$ cat config.mk
export PLATFORM = ihp-sg13g2
export DESIGN_NAME = para_mem_ctrl_flat
export DESIGN_NICKNAME = d
export VERILOG_FILES = /design/src/rtl/para_mem_pkg.sv /design/src/rtl/para_mem_ctrl_if.sv /design/src/rtl/para_mem_ctrl.sv /design/src/flat_wrapper.sv
export SDC_FILE = /design/constraint.sdc
export NUM_CORES = 1
export LEC_CHECK = 0
export ABC_AREA = 1
export BUFFER_PORTS_ARGS = -buffer_cell sg13g2_buf_2
export CORE_AREA = 20 20 83 86
export CTS_CLUSTER_DIAMETER = 40
export DETAILED_ROUTE_END_ITERATION = 6
export DIE_AREA = 0 0 103 106
export MAX_ROUTING_LAYER = Metal4
export PLACE_DENSITY = 0.75
export SYNTH_ARGS = -nofsm -noshare
export SYNTH_HDL_FRONTEND = slang
export SYNTH_SLANG_ARGS = --single-unit
$ cat constraint.sdc
create_clock -name clk -period 1 [get_ports clk]
set_input_delay 0.3 -clock clk [delete_from_list [all_inputs] [get_ports clk]]
set_output_delay 0.3 -clock clk [all_outputs]
set_load 0.005 [all_outputs]
$ cat src/rtl/para_mem_pkg.sv
// rtl/para_mem_pkg.sv - shared op encodings and controller state type
package para_mem_pkg;

   localparam logic [1:0] OP_READ    = 2'b00;
   localparam logic [1:0] OP_WRITE   = 2'b01;
   localparam logic [1:0] OP_FILL    = 2'b10;
   localparam logic [1:0] OP_ILLEGAL = 2'b11;

   typedef enum logic [2:0] {
      IDLE,
      WR,
      RD,
      FILL,
      RESP
   } state_t;

endpackage

$ cat src/rtl/para_mem_ctrl_if.sv
// rtl/para_mem_ctrl_if.sv - request/response channel bundle for para_mem_ctrl
interface para_mem_ctrl_if #(
   parameter int ADDR_WIDTH = 3,
   parameter int DATA_WIDTH = 4
);
   logic                  req_valid;
   logic                  req_ready;
   logic [1:0]            req_op;
   logic [ADDR_WIDTH-1:0] req_addr;
   logic [DATA_WIDTH-1:0] req_wdata;
   logic                  rsp_valid;
   logic                  rsp_ready;
   logic [DATA_WIDTH-1:0] rsp_rdata;
   logic                  rsp_err;

   // requester side
   modport master (
      output req_valid, req_op, req_addr, req_wdata, rsp_ready,
      input  req_ready, rsp_valid, rsp_rdata, rsp_err
   );

   // controller side
   modport slave (
      input  req_valid, req_op, req_addr, req_wdata, rsp_ready,
      output req_ready, rsp_valid, rsp_rdata, rsp_err
   );
endinterface

$ cat src/rtl/para_mem_ctrl.sv
// rtl/para_mem_ctrl.sv - read/write/fill sequencer for the parameterised memory
module para_mem_ctrl
   import para_mem_pkg::*;
#(
   parameter int ADDR_WIDTH = 3,
   parameter int DATA_WIDTH = 4,
   parameter int DEPTH      = 8
) (
   input  logic                  clk,
   input  logic                  rst,
   para_mem_ctrl_if.slave        bus,
   output logic [ADDR_WIDTH-1:0] mem_address,
   output logic [DATA_WIDTH-1:0] mem_data_in,
   output logic                  mem_write_enable,
   input  logic [DATA_WIDTH-1:0] mem_data_out,
   output logic                  busy
);

   // Last fill address; fill ends on this compare, never on counter wrap.
   localparam logic [ADDR_WIDTH-1:0] LAST_ADDR = ADDR_WIDTH'(DEPTH - 1);
   // One extra bit so DEPTH == 2**ADDR_WIDTH compares correctly.
   localparam logic [ADDR_WIDTH:0]   DEPTH_EXT = (ADDR_WIDTH + 1)'(DEPTH);

   state_t                state;
   state_t                state_next;
   logic                  accept;
   logic                  req_err;
   logic [ADDR_WIDTH-1:0] fill_cnt;

   // State register
   always_ff @(posedge clk) begin
      if (rst) state <= IDLE;
      else     state <= state_next;
   end

   // Next-state decode, request classification and status outputs
   always_comb begin
      state_next    = state;
      accept        = 1'b0;
      req_err       = 1'b0;
      bus.req_ready = (state == IDLE);
      bus.rsp_valid = (state == RESP);
      busy          = (state != IDLE);
      case (state)
         IDLE: begin
            if (bus.req_valid) begin
               accept  = 1'b1;
               req_err = (bus.req_op == OP_ILLEGAL) ||
                         ((bus.req_op != OP_FILL) && ({1'b0, bus.req_addr} >= DEPTH_EXT));
               if (req_err)                    state_next = RESP;
               else if (bus.req_op == OP_READ)  state_next = RD;
               else if (bus.req_op == OP_WRITE) state_next = WR;
               else                             state_next = FILL;
            end
         end
         WR:      state_next = RESP;
         RD:      state_next = RESP;
         FILL:    if (fill_cnt == LAST_ADDR) state_next = RESP;
         RESP:    if (bus.rsp_ready) state_next = IDLE;
         default: state_next = IDLE;
      endcase
   end

   // Memory pin sequencing, fill counter and response capture
   always_ff @(posedge clk) begin
      if (rst) begin
         mem_address      <= '0;
         mem_data_in      <= '0;
         mem_write_enable <= 1'b0;
         fill_cnt         <= '0;
         bus.rsp_rdata    <= '0;
         bus.rsp_err      <= 1'b0;
      end else begin
         case (state)
            IDLE: begin
               if (accept) begin
                  bus.rsp_rdata <= '0;
                  bus.rsp_err   <= req_err;
                  // Errors never touch the memory pins, so no out-of-range address escapes.
                  if (!req_err) begin
                     if (bus.req_op == OP_WRITE) begin
                        mem_address      <= bus.req_addr;
                        mem_data_in      <= bus.req_wdata;
                        mem_write_enable <= 1'b1;
                     end else if (bus.req_op == OP_READ) begin
                        mem_address      <= bus.req_addr;
                     end else begin
                        fill_cnt         <= '0;
                        mem_address      <= '0;
                        mem_data_in      <= bus.req_wdata;
                        mem_write_enable <= 1'b1;
                     end
                  end
               end
            end
            WR: mem_write_enable <= 1'b0;
            RD: bus.rsp_rdata    <= mem_data_out;
            FILL: begin
               if (fill_cnt == LAST_ADDR) begin
                  mem_write_enable <= 1'b0;
               end else begin
                  fill_cnt    <= fill_cnt + 1'b1;
                  mem_address <= fill_cnt + 1'b1;
               end
            end
            RESP: begin
               if (bus.rsp_ready) begin
                  bus.rsp_rdata <= '0;
                  bus.rsp_err   <= 1'b0;
               end
            end
            default: mem_write_enable <= 1'b0;
         endcase
      end
   end

endmodule

$ cat src/flat_wrapper.sv
// flat-port wrapper written by rule: the top's interface ports become plain ports
module para_mem_ctrl_flat import para_mem_pkg::*;
#(
   parameter int ADDR_WIDTH = 3,
   parameter int DATA_WIDTH = 4,
   parameter int DEPTH      = 8
)
  (clk, rst, mem_address, mem_data_in, mem_write_enable, mem_data_out, busy, bus_req_valid, bus_req_op, bus_req_addr, bus_req_wdata, bus_rsp_ready, bus_req_ready, bus_rsp_valid, bus_rsp_rdata, bus_rsp_err);
  para_mem_ctrl_if #(.ADDR_WIDTH(ADDR_WIDTH), .DATA_WIDTH(DATA_WIDTH)) bus_i ();
  input  logic clk;
  input  logic rst;
  output logic [ADDR_WIDTH-1:0] mem_address;
  output logic [DATA_WIDTH-1:0] mem_data_in;
  output logic mem_write_enable;
  input  logic [DATA_WIDTH-1:0] mem_data_out;
  output logic busy;
  input wire logic [$bits(bus_i.req_valid)-1:0] bus_req_valid;
  input wire logic [$bits(bus_i.req_op)-1:0] bus_req_op;
  input wire logic [$bits(bus_i.req_addr)-1:0] bus_req_addr;
  input wire logic [$bits(bus_i.req_wdata)-1:0] bus_req_wdata;
  input wire logic [$bits(bus_i.rsp_ready)-1:0] bus_rsp_ready;
  output wire logic [$bits(bus_i.req_ready)-1:0] bus_req_ready;
  output wire logic [$bits(bus_i.rsp_valid)-1:0] bus_rsp_valid;
  output wire logic [$bits(bus_i.rsp_rdata)-1:0] bus_rsp_rdata;
  output wire logic [$bits(bus_i.rsp_err)-1:0] bus_rsp_err;
  assign bus_i.req_valid = bus_req_valid;
  assign bus_i.req_op = bus_req_op;
  assign bus_i.req_addr = bus_req_addr;
  assign bus_i.req_wdata = bus_req_wdata;
  assign bus_i.rsp_ready = bus_rsp_ready;
  assign bus_req_ready = bus_i.req_ready;
  assign bus_rsp_valid = bus_i.rsp_valid;
  assign bus_rsp_rdata = bus_i.rsp_rdata;
  assign bus_rsp_err = bus_i.rsp_err;
  para_mem_ctrl #(.ADDR_WIDTH(ADDR_WIDTH), .DATA_WIDTH(DATA_WIDTH), .DEPTH(DEPTH)) u_core (.clk(clk), .rst(rst), .bus(bus_i), .mem_address(mem_address), .mem_data_in(mem_data_in), .mem_write_enable(mem_write_enable), .mem_data_out(mem_data_out), .busy(busy));
endmodule
# [Yosys cells after proc, flatten, opt, wreduce, memory -nomap -nowiden]
# Index checks and enable logic that the tools add are counted.
[totals] reg_bits=19 inputBits=17 elab_cells=78
[classes] n_addsub=1 n_eq_ne=17 muxes=36 n_bitwise=2 reduce_logical=15
[ops] op="two-way mux 3 bit" n=14
[ops] op="two-way mux 4 bit" n=4
[ops] op="!= test 2 bit (second input constant)" n=6
[ops] op="case mux 3 bit (2 select lines)" n=2
[ops] op="case mux 3 bit (4 select lines)" n=1
[ops] op="case mux 4 bit (3 select lines)" n=1
[ops] op="two-way mux 1 bit" n=11
[ops] op="AND reduction 3 bit" n=3
[ops] op="AND reduction 4 bit" n=2
[ops] op="equality test 3 x 2 -> 1 bit (second input constant)" n=2
[ops] op="equality test 3 bit (second input constant)" n=2
[ops] op="!= test 2 x 1 -> 1 bit (second input constant)" n=3
[ops] op="AND reduction 6 bit" n=1
[ops] op="nonzero test 3 bit" n=2
[ops] op="AND reduction 5 bit" n=1
[ops] op="nonzero test 2 bit" n=2
[ops] op="OR reduction 2 bit" n=2
[ops] op="adder 3 x 1 -> 3 bit (second input constant)" n=1
[ops] op="equality test 3 x 1 -> 1 bit (second input constant)" n=1
[ops] op="logical NOT 3 bit" n=1
[ops] op="!= test 3 x 2 -> 1 bit (second input constant)" n=1
[ops] op="case mux 1 bit (3 select lines)" n=1
[ops] op="equality test 2 x 1 -> 1 bit (second input constant)" n=1
[ops] op="equality test 2 bit (second input constant)" n=1
[ops] op="4 further kinds" n=5

# [Depth between registers and ports, before layout]
# Gate-level depths: netlist of the first run.
[logic_depth] depth_word=6 ltp_mapped=9

# [Worst setup path after synthesis of the first run]
# OpenSTA, ideal clock, no wires.
[synth_timing] kind="input -> register" startpoint="input port bus_req_op[0]" endpoint="register u_core.mem_data_in[0]" arrival_time_ps=763 required_time_ps=876 path_slack_ps=113 path_stages=7 path_cell_list="nand2_1 -> nand2_1 -> inv_1 -> nand3_1 -> buf_2 -> o21ai_1 -> a21oi_1"
[synth_via] elab_chain_cells=5 elab_cells_between_ends=9
[synth_rtl] element="from (decl)" line="flat_wrapper.sv:18" text="input wire logic [$bits(bus_i.req_op)-1:0] bus_req_op;"
[synth_rtl] element="equality test 2 bit" line="para_mem_ctrl.sv:48" text="req_err = (bus.req_op == OP_ILLEGAL) ||"
[synth_rtl] element="two-way mux 1 bit" line="para_mem_ctrl.sv:46" text="if (bus.req_valid) begin"
[synth_rtl] element="two-way mux 1 bit" line="para_mem_ctrl.sv:44" text="case (state)"
[synth_rtl] element="inverter 1 bit (no line)"
[synth_rtl] element="AND reduction 4 bit (no line)"
[synth_rtl] element="to (signal assigned)" line="para_mem_ctrl.sv:83" text="mem_data_in <= bus.req_wdata;"
[synth_rtl] element="to (signal assigned)" line="para_mem_ctrl.sv:90" text="mem_data_in <= bus.req_wdata;"
[synth_rtl] element="to (decl)" line="para_mem_ctrl.sv:13" text="output logic [DATA_WIDTH-1:0] mem_data_in,"
# Parallel ways exist; a longest one is shown, timed or not.
# A chain may end at the register's enable or synchronous reset.

# [Worst setup path after layout of the first run]
[layout_timing] startpoint="register u_core.state[0]" endpoint="output port bus_req_ready"
[layout_via] elab_chain_cells=1
[layout_rtl] element="from (decl)" line="para_mem_ctrl.sv:24" text="state_t state;"
[layout_rtl] element="from (signal assigned)" line="para_mem_ctrl.sv:33" text="else state <= state_next;"
[layout_rtl] element="logical NOT 3 bit" line="para_mem_ctrl.sv:41" text="bus.req_ready = (state == IDLE);"
[layout_rtl] element="to (decl)" line="flat_wrapper.sv:22" text="output wire logic [$bits(bus_i.req_ready)-1:0] bus_req_ready;"
# Every way passes these cells.

==> out/results.ini, run 1 <==
[drt]
via_count=1062
drt_iter0_markers=89
vias_per_cell=5.03
routed_wl_mm=4.25
postRouteAntennaNets=0
drc=0
firstDrtPassIters=4
wl_per_cell_um=20.2

[logic_synthesis]
ys_seq_elements=19
netlist_area_um2=1880
syn_inst=132
avgSynthCellArea_um2=14.2
yosys.area.top_type=dfrbpq_1
ys_warn_count=1
ys_types=19
yosys.area.top_type_share_pct=49.6
ys_seq_area_share_pct=49.6
synth_area_leaders=dfrbpq_1 (50%), nand2_1 (8.5%), a21oi_1 (8.2%), nand3_1 (7.2%), inv_1 (4.6%)

[placement]
dp_cells=193
port_buffers=32
postPlaceCellArea_um2=2400
gp_congestion=0.654
hpwl_mm=3.39
pre_cts_ws_ns=-0.0775

[timing]
period_share_pct=98.6
max_freq_mhz=1010
min_period_ns=0.986
setup_violations=0
final-max-slew-violation-count=0
max-slew-margin-rel_pct=90.4
holdWs_ns=0.246
tns_ns=0
final.setup.worst_slack_ns=0.0141
final.setup_skew_ns=0.00822
fanout_violations=0
tightestPinTransition_ns=0.242
hold_viol=0
rsz0062_at_grt=yes

[setup_path]
startpoint_type=flip-flop
critPathRequiredTime_ns=0.70
startpoint=u_core.state[0]
cp_max_fo=5
criticalPathCategory=flip-flop to output port
r2r_setup_slack_ns=0.02
ff2ff_path_depth=8
end_kind=output port
worstReg2RegStart=u_core.state[1]
reg2reg_to=u_core.mem_data_in[3]
cp.arrival_ns=0.69

[cts]
clk_latency_ns=0.19
clock-sinks=19
cts_tree=done
hold_buffers=0
clockRootBuffer=buf_2
clk_pin_slew_ns=0.06
cts_buffer_depth=2
cts_buffers=5
htree_levels=2

[die]
n_tap_cell=0
io_pins=33
core_um2=3770
rows=16
dieArea_um2=10900
start_util_pct=49.8
die_w_um=103
fp.dieH_um=106

[worst_hold_path]
worstHoldStart=rst
min_path_cells=2
worst_hold_path.endpoint=u_core.bus.rsp_rdata[3]
hp-class=input pin to flip-flop

[flow_run]
drv_cap=0

[grt]
grt_overflow_total=0
grt_max_degree=9
grtUsageTotal_pct=7.93
grt_pass1_wl_mm=6.62
antenna_found_initial=0
grt_pass1_vias=1043

[power]
power_density_nw_per_um2=731
max-vdd-ir-drop_uv=6740
p_leak_nw=82.3

[final_layout]
syn_to_final_growth_pct=38.1
layout-drive-gt1-share_pct=30.8
antennaDiodeCount=0
layout.nets=229
fin_cells=211
finish.instance_area_um2=2590

[outcome]
run_status=completed

-- worst max-delay path by stage --
stage	end	slack [ns]	cells past startpoint
after floorplan	u_core.mem_data_in[0]	0.11	7
after global placement	u_core.mem_data_in[1]	-0.03	8
after detailed placement	u_core.mem_data_in[3]	-0.08	8
after CTS	bus_req_ready	-0.005	4
after global routing	u_core.mem_address[2]	-0.06	8
final	bus_req_ready	0.01	4
-- cell usage in the layout (no fill, tap or decap) --
master,instances
a21oi_2,3
dfrbpq_2,3
tiehi,19
nor2_1,11
nand2_2,9
buf_2,39
nand3_1,15
o21ai_1,8
inv_2,3
inv_1,14
dfrbpq_1,16
inv_4,1
nor2b_2,1
nand3b_1,1
buf_4,2
buf_8,2
buf_1,19
nand4_1,2
nand2_1,19
nor2_2,2
nor2b_1,5
xor2_1,1
a21oi_1,16
-- routing by layer --
metal | wire [um] | GRT usage, % | vias up | part of all wire [%]
Metal1 | - | - | 583 | -
Metal2 | 2630 | 16.9 | 455 | 62
Metal3 | 1530 | 7.21 | 24 | 36
Metal4 | 89 | 0 | 0 | 2.1
Metal5 | 0 | - | - | 0
-- stage by stage --
step / total power [mW] / util (%)
finish: 1.90 / 68.7
CTS: 1.86 / 66.1
floorplan: 1.40 / -
detailed placement: 1.58 / 63.7
global placement: 1.56 / 63.7
global route: 2.00 / 68.7
-- layout make-up --
class	count	area (um2)
Fill cell	217	1180
Sequential cell	19	936
Multi-Input combinational cell	93	842
Timing Repair Buffer	57	523
Tie cell	19	138
Inverter	17	103
Clock buffer	5	45.4
Clock inverter	1	5.44
-- synth_stat cells --
cell      count
nor2_1       11
o21ai_1       8
buf_2         1
nand2_2       6
buf_1         1
inv_4         1
tiehi         1
nand3b_1      1
nand4_1       2
nand3_1      15
nor2b_1       5
xor2_1        1
dfrbpq_1     19
inv_1        16
a21oi_2       2
nand2_1      22
nor2_2        2
a21oi_1      17
nor2b_2       1
-- kinds of logic (layout without fill, tap and decap cells) --
family / count (synthesis) / count (layout) / share of synthesized area [%]
simple gates: 65 / 65 / 29.6
xor+xnor: 1 / 1 / 0.773
flops: 19 / 19 / 49.6
compound gates: 27 / 27 / 13.6
other cells: 1 / 19 / 0.386
buf+inv: 19 / 80 / 6.09
-- flip-flops by register name, summed over array words and instances, names as in the netlist --
register	flops
u_core.bus.rsp_rdata	4
u_core.bus.rsp_err	1
u_core.state	3
u_core.mem_data_in	4
u_core.mem_address	3
u_core.fill_cnt	3
u_core.mem_write_enable	1
-- worst max-delay path, cell delays in order (launching register included) --
cell and delay, ns:
dfrbpq_2 0.22, inv_2 0.04, nand2_2 0.06, nor2_2 0.08, buf_2 0.10
-- power breakdown --
group | total, mW | switching (mW) | internal, mW
logic | 0.456 | 0.233 | 0.223
clock network | 0.268 | 0.166 | 0.103
registers | 1.17 | 0.0367 | 1.14
total | 1.90 | 0.435 | 1.46
-- what timing repair did --
item                                    4_1_cts  5_1_grt
resized for setup                             2       10
setup buffers                                 4        8
pin swaps                                     3        7
endpoints found under the setup margin        3       21
Power figures use the tool's default switching activity.
==> run 2, diff against run 1 <==
--- a/config.mk
+++ b/config.mk
@@ -8,6 +8,7 @@
 export ABC_AREA = 1
 export BUFFER_PORTS_ARGS = -buffer_cell sg13g2_buf_2
 export CORE_AREA = 20 20 83 86
+export CTS_BUF_LIST = sg13g2_buf_16
 export CTS_CLUSTER_DIAMETER = 40
 export DETAILED_ROUTE_END_ITERATION = 6
 export DIE_AREA = 0 0 103 106
==> run 2 against run 1 <==
Effect of this change: clock-buffer cell count did not move; utilization rose by 3.1 points; final cell count fell by 2.4%; wire length rose by 1.6%; highest routed layer unchanged.
==> out/results.ini, run 2 (synthesis results as in run 1) <==
[outcome]
run_status=completed

[final_layout]
top_regs=u_core.bus.rsp_rdata: 4 flops, u_core.mem_data_in: 4 flops
final_common_cell=buf_2
layout.nets=224
fin_cells=206
syn_to_final_growth_pct=44.3
finish.instance_area_um2=2710
antennaDiodeCount=0
fillCellCount=192
utilization_pct=71.8
final_cell_mix=buf_2 (35), nand2_1 (22), tiehi (19), inv_1 (17), a21oi_1 (17)
layout-drive-gt1-share_pct=28.2

[setup_path]
end_kind=output port
criticalPathCategory=flip-flop to output port
startpoint=u_core.state[0]
ff2ff_path_depth=8
startpoint_type=flip-flop
cp_max_fo=5
crit_chain=nor2_2 > nand2_2 > buf_2
cp_slowest_stage_delay_ns=0.20
critPathRequiredTime_ns=0.70
cpMaxStageDelayCell=dfrbpq_2
cp.arrival_ns=0.64
worstReg2RegStart=u_core.state[0]

[grt]
grt_pass1_vias=1036
grt_pass1_wl_mm=6.60
grtUsageTotal_pct=7.82
grt_max_degree=9
grt_overflow_total=0
antenna_found_initial=0

[cts]
clk_pin_slew_ns=0.02
cts_tree=done
clock-sinks=19
cts_buffers=5
clockRootBuffer=buf_16
clk_latency_ns=0.13
htree_levels=2
cts_buffer_depth=2

[timing]
max_freq_mhz=1060
min_period_ns=0.944
hold_viol=0
tightestPinTransition_ns=0.233
final.setup.worst_slack_ns=0.0559
fanout_violations=0
final.setup_skew_ns=0.00140
holdWs_ns=0.289
period_share_pct=94.4
max-slew-margin-rel_pct=90.7
tns_ns=0
setup_violations=0
rsz0062_at_grt=yes
final-max-slew-violation-count=0

[die]
die_w_um=103
fp.dieH_um=106
rows=16
start_util_pct=49.8
n_tap_cell=0
io_pins=33
dieArea_um2=10900
core_um2=3770

[drt]
vias_per_cell=5.20
drt_iter0_markers=58
firstDrtPassIters=4
via_count=1071
drc=0
postRouteAntennaNets=0
routed_wl_mm=4.32
wl_per_cell_um=21.0

[placement]
pre_cts_ws_ns=-0.0775
gp_congestion=0.654
dp_cells=193
postPlaceCellArea_um2=2400
hpwl_mm=3.39
port_buffers=32

[worst_hold_path]
worstHoldStart=u_core.mem_data_in[1]
hp-class=flip-flop to flip-flop
min_path_cells=2

[power]
power_density_nw_per_um2=955
p_leak_nw=83.1
power_mw=2.59
max-vdd-ir-drop_uv=12900

[flow_run]
drv_cap=0

[run 2: cell types whose count changed in the layout (fill, tap and decap cells not counted), sizes merged]
cell,before,now
buf,62,57
[run 2: routing by layer]
metal   vias up  wire (um)  track usage [%]
Metal5        -          0                -
Metal4        0         92                0
Metal3       26       1520             7.08
Metal2      470       2710             16.7
Metal1      575          -                -
[run 2: final timing paths]
check	end	slack, ns
setup / recovery	busy	0.06
hold / removal	u_core.mem_data_in[1]	0.29
setup reg to reg	u_core.fill_cnt[0]	0.06
hold reg to reg	u_core.mem_data_in[1]	0.29
[run 2: report_power, final]
part,internal (mW),total [mW],switching [mW]
sequential,1.15,1.18,0.0374
clock,0.730,0.984,0.254
combinational,0.198,0.423,0.224
total,2.07,2.59,0.515
[run 2: layout make-up]
cell class,instances,area [um2],area share [%]
Sequential cell,19,936,34.5
Multi-Input combinational cell,93,826,30.5
Timing Repair Buffer,52,481,17.7
Clock buffer,5,227,8.37
Tie cell,19,138,5.09
Inverter,17,98.0,3.61
Clock inverter,1,5.44,0.201
[run 2: worst max-delay path: cells and delay by family, from the launching register on]
family | cells | cell delay, ns
AND/OR/NAND/NOR | 2 | 0.20
buffers and inverters | 1 | 0.11
flip-flops | 1 | 0.20
[run 2: timing repair]
action | 4_1_cts | 5_1_grt
endpoints found under the setup margin | 1 | 17
gates cloned | 0 | 0
setup buffers | 1 | 6
resized for setup | 0 | 5
pin swaps | 1 | 7
hold buffers | 0 | 0
==> run 3, diff against run 2 <==
--- a/config.mk
+++ b/config.mk
@@ -7,11 +7,11 @@
 export LEC_CHECK = 0
 export ABC_AREA = 1
 export BUFFER_PORTS_ARGS = -buffer_cell sg13g2_buf_2
-export CORE_AREA = 20 20 83 86
+export CORE_AREA = 18 18 81 84
 export CTS_BUF_LIST = sg13g2_buf_16
 export CTS_CLUSTER_DIAMETER = 40
 export DETAILED_ROUTE_END_ITERATION = 6
-export DIE_AREA = 0 0 103 106
+export DIE_AREA = 0 0 99 102
 export MAX_ROUTING_LAYER = Metal4
 export PLACE_DENSITY = 0.75
 export SYNTH_ARGS = -nofsm -noshare
==> run 3 against run 2 <==
Effect of this change: die area shrank 7.5%; wire length grew 2.6%; final cell count grew 3.4%; power grew 1.2%; clock power is essentially flat; global-route usage grew 0.50 points; fmax shrank 5.5%; design area grew 2.3%; combinational power grew 6.9%; non-clock buffer count grew 7; largest power group unchanged.
==> out/results.ini, run 3 (synthesis results as in run 1) <==
[power]
power_density_nw_per_um2=944
max-vdd-ir-drop_uv=12300
p_leak_nw=95.7

[worst_hold_path]
hp-class=flip-flop to flip-flop

[cts]
hold_buffers=0
clock-sinks=19
cts_tree=done
clk_pin_slew_ns=0.02
cts_buffers=5
htree_levels=2
clk_latency_ns=0.13
cts_buffer_depth=2
clockRootBuffer=buf_16

[placement]
gp_congestion=0.613
hpwl_mm=3.23
port_buffers=32
pre_cts_ws_ns=-0.100

[timing]
max-slew-margin-rel_pct=93.2
final.setup.worst_slack_ns=0.000500
setup_violations=0
final-max-slew-violation-count=0
tightestPinTransition_ns=0.172
rsz0062_at_grt=yes
min_period_ns=0.999
holdWs_ns=0.286
period_share_pct=99.9
tns_ns=0
max_freq_mhz=1000
hold_viol=0
final.setup_skew_ns=0.00171
fanout_violations=0

[final_layout]
utilization_pct=69.2
final_common_cell=buf_2
top_regs=u_core.bus.rsp_rdata: 4 flops, u_core.mem_data_in: 4 flops
layout-drive-gt1-share_pct=28.6
final_cell_mix=buf_2 (34), nand2_1 (22), buf_1 (21), tiehi (19), a21oi_1 (17)
syn_to_final_growth_pct=47.7
antennaDiodeCount=0
layout.nets=231

[outcome]
run_status=completed

[setup_path]
cp_max_fo=5
startpoint_type=flip-flop
cp.arrival_ns=1.00
end_kind=flip-flop
criticalPathCategory=flip-flop to flip-flop
critPathRequiredTime_ns=1.00
r2r_setup_slack_ns=0.0005

[grt]
antenna_found_initial=0
grt_pass1_vias=996
grt_overflow_total=0
grt_pass1_wl_mm=6.39
grt_max_degree=9
grtUsageTotal_pct=8.32

[drt]
drc=0
vias_per_cell=5.29
firstDrtPassIters=4
postRouteAntennaNets=0
drt_iter0_markers=188
routed_wl_mm=4.43
via_count=1126
wl_per_cell_um=20.8

[die]
die_w_um=99
start_util_pct=46.8
n_tap_cell=0
fp.dieH_um=102
dieArea_um2=10100
rows=17
io_pins=33
core_um2=4010

[flow_run]
drv_cap=0

[run 3: area by class of cell]
type,instances,area [um2]
Fill cell,204,1240
Sequential cell,19,936
Multi-Input combinational cell,93,829
Timing Repair Buffer,59,537
Clock buffer,5,227
Tie cell,19,138
Inverter,17,102
Clock inverter,1,5.44
[run 3: worst paths after layout]
| kind | from | endpoint | cells after the start |
|---|---|---|---|
| setup / recovery | u_core.state[0] | u_core.bus.rsp_rdata[2] | 8 |
| hold / removal | u_core.mem_data_in[2] | u_core.mem_data_in[2] | 2 |
| hold reg to reg | u_core.mem_data_in[2] | u_core.mem_data_in[2] | 2 |
| setup reg to reg | u_core.state[0] | u_core.bus.rsp_rdata[2] | 8 |
[run 3: critical path, stage by stage, from the launching register on]
cell and delay, ns:
dfrbpq_2 0.21, inv_2 0.04, nand2_2 0.07, nor2_2 0.11, nand2_2 0.08, nand3_1 0.07, buf_4 0.11, nand3_1 0.08
a21oi_1 0.10
[run 3: through the flow]
stage | total power [mW] | area, um2 | cells
detailed placement | 1.58 | 2410 | 192
global route | 2.72 | 2770 | 213
CTS | 2.58 | 2650 | 199
global placement | 1.56 | 2410 | 192
finish | 2.62 | 2770 | 213
floorplan | 1.40 | 2010 | 150
[run 3: repair_timing]
| item | CTS | global route |
|---|---|---|
| resized for setup | 0 | 8 |
| gates cloned | 0 | 0 |
| endpoints found under the setup margin | 1 | 18 |
| pin swaps | 1 | 11 |
| setup buffers | 1 | 14 |
[run 3: metal layers]
metal / vias up / wire length, um / track usage [%]
Metal5: - / 0 / -
Metal4: 0 / 243 / 0.235
Metal3: 47 / 1630 / 7.84
Metal2: 493 / 2560 / 17.0
Metal1: 586 / - / -
[run 3: report_power, final]
part	internal (mW)	switching [mW]
sequential	1.15	0.0345
clock	0.730	0.258
combinational	0.214	0.239
